## config.mk

```make
export PLATFORM = asap7
export DESIGN_NAME = regfile_issue_sched
export DESIGN_NICKNAME = d
export VERILOG_FILES = /design/src/rtl/regfile_issue_sched.sv
export SDC_FILE = /design/constraint.sdc
export NUM_CORES = 1
export LEC_CHECK = 0
export BUFFER_PORTS_ARGS = -buffer_cell BUFx2_ASAP7_75t_R
export CAP_MARGIN = 40
export CORE_MARGIN = 1
export CORE_UTILIZATION = 55
export CORNER = TC
export DETAILED_ROUTE_END_ITERATION = 10
export PLACE_DENSITY = 0.74
export SYNTH_ARGS = -nofsm -noshare
export SYNTH_HDL_FRONTEND = slang
export SYNTH_HIERARCHICAL = 1
export SYNTH_MINIMUM_KEEP_SIZE = 0
export SYNTH_SLANG_ARGS = --single-unit
```

## constraint.sdc

```tcl
# times in ps, capacitances in fF
create_clock -name clk -period 505 [get_ports clk]
set_input_delay 101 -clock clk [delete_from_list [all_inputs] [get_ports clk]]
set_output_delay 101 -clock clk [all_outputs]
set_load 3 [all_outputs]
```

## src/rtl/regfile_issue_sched.sv

```systemverilog
// ---------------------------------------------------------------------------
// regfile_issue_sched
//
// Purpose
//   Request scheduler placed in front of a 32x1W2R register file. It buffers
//   one write channel and two read channels in small FIFOs and issues their
//   heads to the register file. It never issues a colliding combination in
//   the same cycle (W/R1, W/R2 or R1/R2 on the same address). A read that
//   keeps losing to same-address writes eventually wins, after STALL_MAX
//   deferrals. Read data comes back with a valid strobe that is aligned to
//   the register file's one-cycle registered output.
//
// Ports
//   clk, resetn          clock (rising edge), synchronous active-low reset
//   wr_valid/ready/addr/data      write request channel
//   rd1_valid/ready/addr          read channel 1 request
//   rd2_valid/ready/addr          read channel 2 request
//   rf_din, rf_wad1, rf_rad1, rf_rad2, rf_wen1, rf_ren1, rf_ren2
//                        registered issue bus to the register file
//   rf_dout1, rf_dout2, rf_collision    register file outputs
//   rsp1_valid/data, rsp2_valid/data    read responses (no backpressure)
//   sched_err            sticky flag: rf_collision was seen high
//
// Configuration
//   MERGE_RD_EN  when defined, R1 and R2 heads with equal addresses are served
//                by a single rf_ren1 and both responses return together.
//                When undefined, R2 simply waits a cycle in that case.
// ---------------------------------------------------------------------------

// Simple synchronous FIFO with a registered "not full" ready flag.
module regfile_issue_sched_fifo #(
  parameter int WIDTH = 8,
  parameter int DEPTH = 4
) (
  input  logic             clk,
  input  logic             resetn,
  input  logic             push,
  input  logic [WIDTH-1:0] push_data,
  input  logic             pop,
  output logic             ready,
  output logic             not_empty,
  output logic [WIDTH-1:0] head
);
  localparam int PTR_W = (DEPTH < 2) ? 1 : $clog2(DEPTH);
  localparam int CNT_W = $clog2(DEPTH + 1);

  logic [WIDTH-1:0] mem [DEPTH];
  logic [PTR_W-1:0] wr_ptr_reg;
  logic [PTR_W-1:0] rd_ptr_reg;
  logic [CNT_W-1:0] count_reg;
  logic [CNT_W-1:0] count_next;
  logic             accept;

  // ready is the registered !full, so a full FIFO refuses a push even in a
  // cycle where its head is being popped.
  assign accept    = push && ready;
  assign not_empty = (count_reg != '0);
  assign head      = mem[rd_ptr_reg];

  always_comb begin
    count_next = count_reg;
    if (accept && !pop) begin
      count_next = count_reg + 1'b1;
    end else if (!accept && pop) begin
      count_next = count_reg - 1'b1;
    end
  end

  always_ff @(posedge clk) begin
    if (accept) begin
      mem[wr_ptr_reg] <= push_data;
    end
  end

  always_ff @(posedge clk) begin
    if (!resetn) begin
      wr_ptr_reg <= '0;
      rd_ptr_reg <= '0;
      count_reg  <= '0;
      ready      <= 1'b0;
    end else begin
      if (accept) begin
        wr_ptr_reg <= wr_ptr_reg + 1'b1;
      end
      if (pop) begin
        rd_ptr_reg <= rd_ptr_reg + 1'b1;
      end
      count_reg <= count_next;
      ready     <= (count_next != CNT_W'(DEPTH));
    end
  end
endmodule

module regfile_issue_sched #(
  parameter int DATA_WIDTH = 16,
  parameter int DEPTH      = 4,
  parameter int STALL_MAX  = 3
) (
  input  logic                  clk,
  input  logic                  resetn,
  input  logic                  wr_valid,
  output logic                  wr_ready,
  input  logic [4:0]            wr_addr,
  input  logic [DATA_WIDTH-1:0] wr_data,
  input  logic                  rd1_valid,
  output logic                  rd1_ready,
  input  logic [4:0]            rd1_addr,
  input  logic                  rd2_valid,
  output logic                  rd2_ready,
  input  logic [4:0]            rd2_addr,
  output logic [DATA_WIDTH-1:0] rf_din,
  output logic [4:0]            rf_wad1,
  output logic [4:0]            rf_rad1,
  output logic [4:0]            rf_rad2,
  output logic                  rf_wen1,
  output logic                  rf_ren1,
  output logic                  rf_ren2,
  input  logic [DATA_WIDTH-1:0] rf_dout1,
  input  logic [DATA_WIDTH-1:0] rf_dout2,
  input  logic                  rf_collision,
  output logic                  rsp1_valid,
  output logic [DATA_WIDTH-1:0] rsp1_data,
  output logic                  rsp2_valid,
  output logic [DATA_WIDTH-1:0] rsp2_data,
  output logic                  sched_err
);
  localparam int STALL_W = (STALL_MAX < 2) ? 1 : $clog2(STALL_MAX + 1);

  // Write channel
  logic                  w_ne;
  logic [4:0]            w_addr_h;
  logic [DATA_WIDTH-1:0] w_data_h;
  logic                  w_sel;
  logic                  w_blocked;

  // Read channels, index 0 = rd1, index 1 = rd2
  logic [1:0]            rd_valid_vec;
  logic [1:0][4:0]       rd_addr_vec;
  logic [1:0]            rd_ready_vec;
  logic [1:0]            rd_ne;
  logic [1:0][4:0]       rd_head;
  logic [1:0]            rd_pop;
  logic [1:0]            stall_max;
  logic                  r1_sel;
  logic                  r2_sel;
  logic                  r2_hit_r1;
`ifdef MERGE_RD_EN
  logic                  merge;
  logic                  merge_rf_reg;
  logic                  merge_rsp_reg;
`endif

  assign rd_valid_vec = {rd2_valid, rd1_valid};
  assign rd_addr_vec  = {rd2_addr, rd1_addr};
  assign rd1_ready    = rd_ready_vec[0];
  assign rd2_ready    = rd_ready_vec[1];

  regfile_issue_sched_fifo #(
    .WIDTH(5 + DATA_WIDTH),
    .DEPTH(DEPTH)
  ) u_wr_fifo (
    .clk      (clk),
    .resetn   (resetn),
    .push     (wr_valid),
    .push_data({wr_addr, wr_data}),
    .pop      (w_sel),
    .ready    (wr_ready),
    .not_empty(w_ne),
    .head     ({w_addr_h, w_data_h})
  );

  for (genvar gi = 0; gi < 2; gi++) begin : g_rd
    logic [STALL_W-1:0] stall_reg;

    regfile_issue_sched_fifo #(
      .WIDTH(5),
      .DEPTH(DEPTH)
    ) u_rd_fifo (
      .clk      (clk),
      .resetn   (resetn),
      .push     (rd_valid_vec[gi]),
      .push_data(rd_addr_vec[gi]),
      .pop      (rd_pop[gi]),
      .ready    (rd_ready_vec[gi]),
      .not_empty(rd_ne[gi]),
      .head     (rd_head[gi])
    );

    // Counts consecutive cycles the current head was passed over; the
    // count belongs to the head, so it restarts whenever the head issues.
    always_ff @(posedge clk) begin
      if (!resetn) begin
        stall_reg <= '0;
      end else if (rd_pop[gi]) begin
        stall_reg <= '0;
      end else if (rd_ne[gi] && (stall_reg != STALL_W'(STALL_MAX))) begin
        stall_reg <= stall_reg + 1'b1;
      end
    end

    assign stall_max[gi] = (stall_reg == STALL_W'(STALL_MAX));
  end

  // Priority: W, then R1, then R2 -- except that a starved read on the
  // write's address takes the cycle away from W so it cannot be locked out.
  always_comb begin
    w_blocked = 1'b0;
    for (int i = 0; i < 2; i++) begin
      if (rd_ne[i] && stall_max[i] && (rd_head[i] == w_addr_h)) begin
        w_blocked = 1'b1;
      end
    end
    w_sel     = w_ne && !w_blocked;
    r1_sel    = rd_ne[0] && !(w_sel && (rd_head[0] == w_addr_h));
    r2_hit_r1 = r1_sel && (rd_head[1] == rd_head[0]);
    r2_sel    = rd_ne[1] && !(w_sel && (rd_head[1] == w_addr_h)) && !r2_hit_r1;
`ifdef MERGE_RD_EN
    // Same address as an issuing R1: ride along on rf_ren1 instead of waiting.
    merge     = rd_ne[1] && r2_hit_r1;
    rd_pop    = {r2_sel || merge, r1_sel};
`else
    rd_pop    = {r2_sel, r1_sel};
`endif
  end

  // Issue bus data fields are only meaningful alongside their enables, so
  // they are left without reset.
  always_ff @(posedge clk) begin
    rf_din  <= w_data_h;
    rf_wad1 <= w_addr_h;
    rf_rad1 <= rd_head[0];
    rf_rad2 <= rd_head[1];
  end

  always_ff @(posedge clk) begin
    if (!resetn) begin
      rf_wen1    <= 1'b0;
      rf_ren1    <= 1'b0;
      rf_ren2    <= 1'b0;
      rsp1_valid <= 1'b0;
      rsp2_valid <= 1'b0;
      sched_err  <= 1'b0;
`ifdef MERGE_RD_EN
      merge_rf_reg  <= 1'b0;
      merge_rsp_reg <= 1'b0;
`endif
    end else begin
      rf_wen1    <= w_sel;
      rf_ren1    <= r1_sel;
      rf_ren2    <= r2_sel;
      rsp1_valid <= rf_ren1;
`ifdef MERGE_RD_EN
      merge_rf_reg  <= merge;
      merge_rsp_reg <= merge_rf_reg;
      rsp2_valid    <= rf_ren2 || merge_rf_reg;
`else
      rsp2_valid    <= rf_ren2;
`endif
      if (rf_collision) begin
        sched_err <= 1'b1;
      end
    end
  end

  assign rsp1_data = rf_dout1;
`ifdef MERGE_RD_EN
  // A merged R2 was served through read port 1.
  assign rsp2_data = merge_rsp_reg ? rf_dout1 : rf_dout2;
`else
  assign rsp2_data = rf_dout2;
`endif

endmodule
```

Yosys cells after proc, flatten, opt, wreduce, memory -nomap -nowiden:

Memory sizes are Yosys's and may differ from the RTL's. A register that Yosys moved wholly into a read port is not among the register bits.
Index checks and enable logic that the tools add are counted.
Widths: inputs -> output; s select.

* add/sub/neg operators: 14
* reductions and logical operators: 37
* equality and inequality tests: 10
* muxes and demuxes: 20
* bitwise gates (word level): 1

Operators by type and width (count)
* $logic_and 1x1->1: 22
* $mux 3: 6
* $add 2x1->2 const B: 8
* $eq 5x5->1: 3
* $mux 2: 6
* $logic_not 1->1: 10
* $add 3x1->3 const B: 3
* $ne 3x3->1 const B: 3
* $reduce_bool 3->1: 3
* $sub 3x1->3 const B: 3
* $mux 1: 8
* $eq 2x2->1 const B: 2
* $ne 2x2->1 const B: 2
* $reduce_or 2->1: 2
* $not 1->1: 1

* bits of input ports: 69
* logic and storage cells: 109
* flip-flop bits (word level): 65
* memories: 3
* bits in writable memories: 124
* output and inout port bits: 72

Memories
* u_wr_fifo.mem: words 4, bits a word 21, read ports 1, clocked after memory_dff 1, write ports 1, RTL line 47 `logic [WIDTH-1:0] mem [DEPTH];`
* g_rd[0].u_rd_fifo.mem: words 4, bits a word 5, read ports 1, clocked after memory_dff 1, write ports 1, RTL line 47
* g_rd[1].u_rd_fifo.mem: words 4, bits a word 5, read ports 1, clocked after memory_dff 1, write ports 1, RTL line 47

Depth between registers and ports, before layout:

* word-level depth: 17
* mapped depth: 14

Cells and area by module:

The synthesis kept the hierarchy.

Modules (own cells, without submodules)
* regfile_issue_sched_fifo (u_wr_fifo): times used 1, area each 63.846 sq um, seq. area each 27.410 sq um, cells each 493
* regfile_issue_sched_fifo (g_rd[0].u_rd_fifo ...): times used 2, area each 20.937 sq um, seq. area each 8.748 sq um, cells each 164
* regfile_issue_sched: times used 1, area each 22.468 sq um, seq. area each 11.956 sq um, cells each 169

Worst setup path before layout:

OpenSTA, ideal clock, no wires.

* path kind: reg-to-reg
* start point: register with a tool-made name
* end point: register g_rd[1].u_rd_fifo.ready
* data required time: 484.9 ps
* slack: 19.4 ps
* cell stages (with the launch flop): 15
* buffers on the path: 2
* arrival: 465.5 ps
* period minus slack after synthesis: 485.6 ps
* cells stage by stage: DFFHQNx1 -> BUFx2 -> BUFx3 -> NOR2x1 -> AO21x1 -> AO21x1 -> XOR2x2 -> OR5x1 -> OAI21x1 -> OA31x2 -> NOR2x1 -> INVx1 -> AND3x1 -> OR5x1 -> AND3x2

RTL lines
* to (signal assigned): RTL line 89 `ready <= (count_next != CNT_W'(DEPTH));`
* to (decl): RTL line 40 `output logic ready,`

==> out/metrics.csv <==
metric,value,unit
status,completed,
FF-to-FF path depth,13,
Initial Util,0.557,
CP required,576,ps
Cell variety after synth,34,
Tmin final,489,ps
slowest cell on the critical path,DFFHQNx2,
Rel. slew slack,0.479,
clk root buf,BUFx4,
core area,230,um2
DR vias/cell,6.71,
share of layout cells above drive strength 1,0.330,
Top reg by flops,u_wr_fifo/mem,
mapped cell area,128,um2
Worst-path clk slew,19,ps
Finish-stage setup viols,0,
via count,7622,
leakage,112,nW
CP top delay family,simple AND/OR/NAND/NOR gates,
"top cells by count, synth","DFFHQNx1 (195), INVx1 (138), NAND2x1 (103), NOR2x1 (95), AO21x1 (73)",
First-pass DRT Iterations,4,
Max Cap Viol,0,
Max clock buf depth,2,
worst-path maximum fanout,32,
Clock Latency Late Sink,87,ps
"Seq/Total Area, Yosys",0.444,
Max VDD drop,4.85,mV
crit path DAT,560,ps
Hold Path Class,input pin to flop,
Iteration-0 DRC Markers,149,
site row count,56,
PwrDens,16100,nW/um2
ys async rst share,0,
crit path cell chain,BUFx6f -> NAND2x1 -> OA211x2 -> AO21x1 -> XOR2x2 -> OR5x1 -> OAI21x1 -> OA31x2 -> NOR2x1 -> INVx2 -> AND3x1 -> OR5x1 -> AND3x2,
Tcrit/Tclk final,0.969,
Worst setup EP type,flop,
"Top cell by count, worst path",OR5x1,
Routed WL,1930,um
crit path kind,flop to flop,
die height,17.3,um
Antenna Cells,0,
syn nets,1059,
Post-Syn Instances,990,
total CTS buffers,17,
mean post-synth cell area,0.129,um2
Total GRT Usage,0.0795,
Post-layout nets,1080,
number of I/O port buffers,76,
first-pass GRT wire length,3160,um
Worst-Margin Slew,167,ps
post-synth top area share,0.444,
Layout area overhead,6.11,%
post-synth top area cell,DFFHQNx1,
startpoint types,flop,
Fmax achieved,2040,MHz
DP Wirelength,1310,um
CTS tree,done,
number of global-route vias before repair,7058,
register bit count reported by yosys,195,
worst path buffer plus inverter count,2,
Final Max Tran Viols,0,
Fin Hold WS,38.4,ps
Fin Setup TNS,0,ps
crit path capture,g_rd[1].u_rd_fifo/ready,
WL/cell,1.70,um
top_reg_cell synth,DFFHQNx1,
total stage count of the critical path,13,
GP Congestion,0.545,
"antenna viol nets, final",0,
remaining global-route overflow,0,
H-tree depth,4,
"count leader, synth",DFFHQNx1,
Setup Skew,7.65,ps
"Hold Vio Cnt, Final",0,
die footprint,298,um2
Largest regs,"u_wr_fifo/mem (84), g_rd.u_rd_fifo/mem (40), rf_din (16)",
number of synthesis warnings,35,
Area contributors post-synth,"DFFHQNx1 (44%), NAND2x1 (7.0%), NOR2x1 (6.5%)",
RSZ-0062 raised after global routing,no,
largest net degree at the start of global routing,53,
Post-route DRC,0,
FF-to-FF setup slack,16,ps
CTS sink cnt,195,
max reg flops,84,
DIE WIDTH,17.3,um
RR Endpoint,g_rd[1].u_rd_fifo/ready,
"Largest stage delay, worst path",60,ps
io pins,141,
==> through the flow <==
step	cells	area, um2	total power [mW]	worst slack (ps)	util
floorplan	990	128	1.73	19.4	-
global placement	1104	129	1.82	18.1	0.561
detailed placement	1104	129	1.83	14.4	0.561
CTS	1136	136	2.19	14.5	0.591
global route	1136	136	2.26	2.48	0.591
finish	1136	136	2.19	15.7	0.591
==> cells by family (layout without fill, tap and decap cells) <==
logic type / Yosys count / after routing / synth area share
AOI/OAI and AO/OA: 265 / 265 / 0.214
xor gates and xnor gates: 16 / 16 / 0.0200
buffers and inverters: 231 / 265 / 0.122
and+or+nand+nor: 283 / 283 / 0.200
DFF: 195 / 195 / 0.444
==> where the power goes <==
group          switching (mW)  total (mW)  internal, mW
registers               0.134       0.922         0.789
logic                   0.404       0.891         0.487
clock network           0.191       0.372         0.180
total                   0.729        2.19          1.46
==> metal layers <==
layer	routed length, um	vias to the layer above	share of wire	global-route usage
M1	-	3208	-	-
M2	826	4042	0.43	0.181
M3	929	237	0.48	0.159
M4	101	119	0.052	0.0215
M5	74	16	0.038	0.0268
M6	2	0	0.0010	0.00188
M7	0	-	0	0
==> timing repair <==
| item | CTS | global route |
|---|---|---|
| setup endpoints to repair | 0 | 1 |
| setup buffers | 0 | 0 |
| hold buffers | 0 | 0 |
| resized for setup | 0 | 1 |
==> cell usage in the layout (no fill, tap or decap), types with 7 or more instances in the layout <==
cell type	netlist	layout
BUFx10	0	16
NOR2x1	95	95
OA21x2	72	72
AND3x1	25	25
XNOR2x2	8	8
DFFHQNx1	195	194
AOI21x1	7	7
BUFx2	54	77
AO21x2	59	59
BUFx3	10	9
AND4x1	7	7
XOR2x2	8	8
AO21x1	73	73
AND2x2	11	11
OAI21x1	11	11
INVx1	138	137
OR5x1	7	7
NAND2x1	103	103
OR3x1	17	17
OA211x2	36	36
==> area by class of cell <==
| class | count | area [um2] |
|---|---|---|
| fill | 1238 | 94.2 |
| sequential | 195 | 56.9 |
| multi-input combinational | 564 | 55.7 |
| timing repair buffer | 89 | 6.91 |
| inverter | 144 | 6.59 |
| clock buffer | 19 | 3.88 |
| tap | 112 | 3.27 |
| clock inverter | 13 | 2.84 |
==> worst min path at each step <==
| stage | cells after the start | end | startpoint | slack [ps] |
|---|---|---|---|---|
| after floorplan | 2 | u_wr_fifo/mem[3][12] | u_wr_fifo/mem[3][12] | 64 |
| after global placement | 2 | flop | u_wr_fifo/rd_ptr_reg[1] | 63 |
| after detailed placement | 2 | flop | u_wr_fifo/rd_ptr_reg[1] | 65 |
| after CTS | 2 | sched_err | rf_collision | 35 |
| after global routing | 2 | sched_err | rf_collision | 32 |
| final | 2 | sched_err | rf_collision | 38 |
Note: power is estimated with default switching activity, not from simulation.
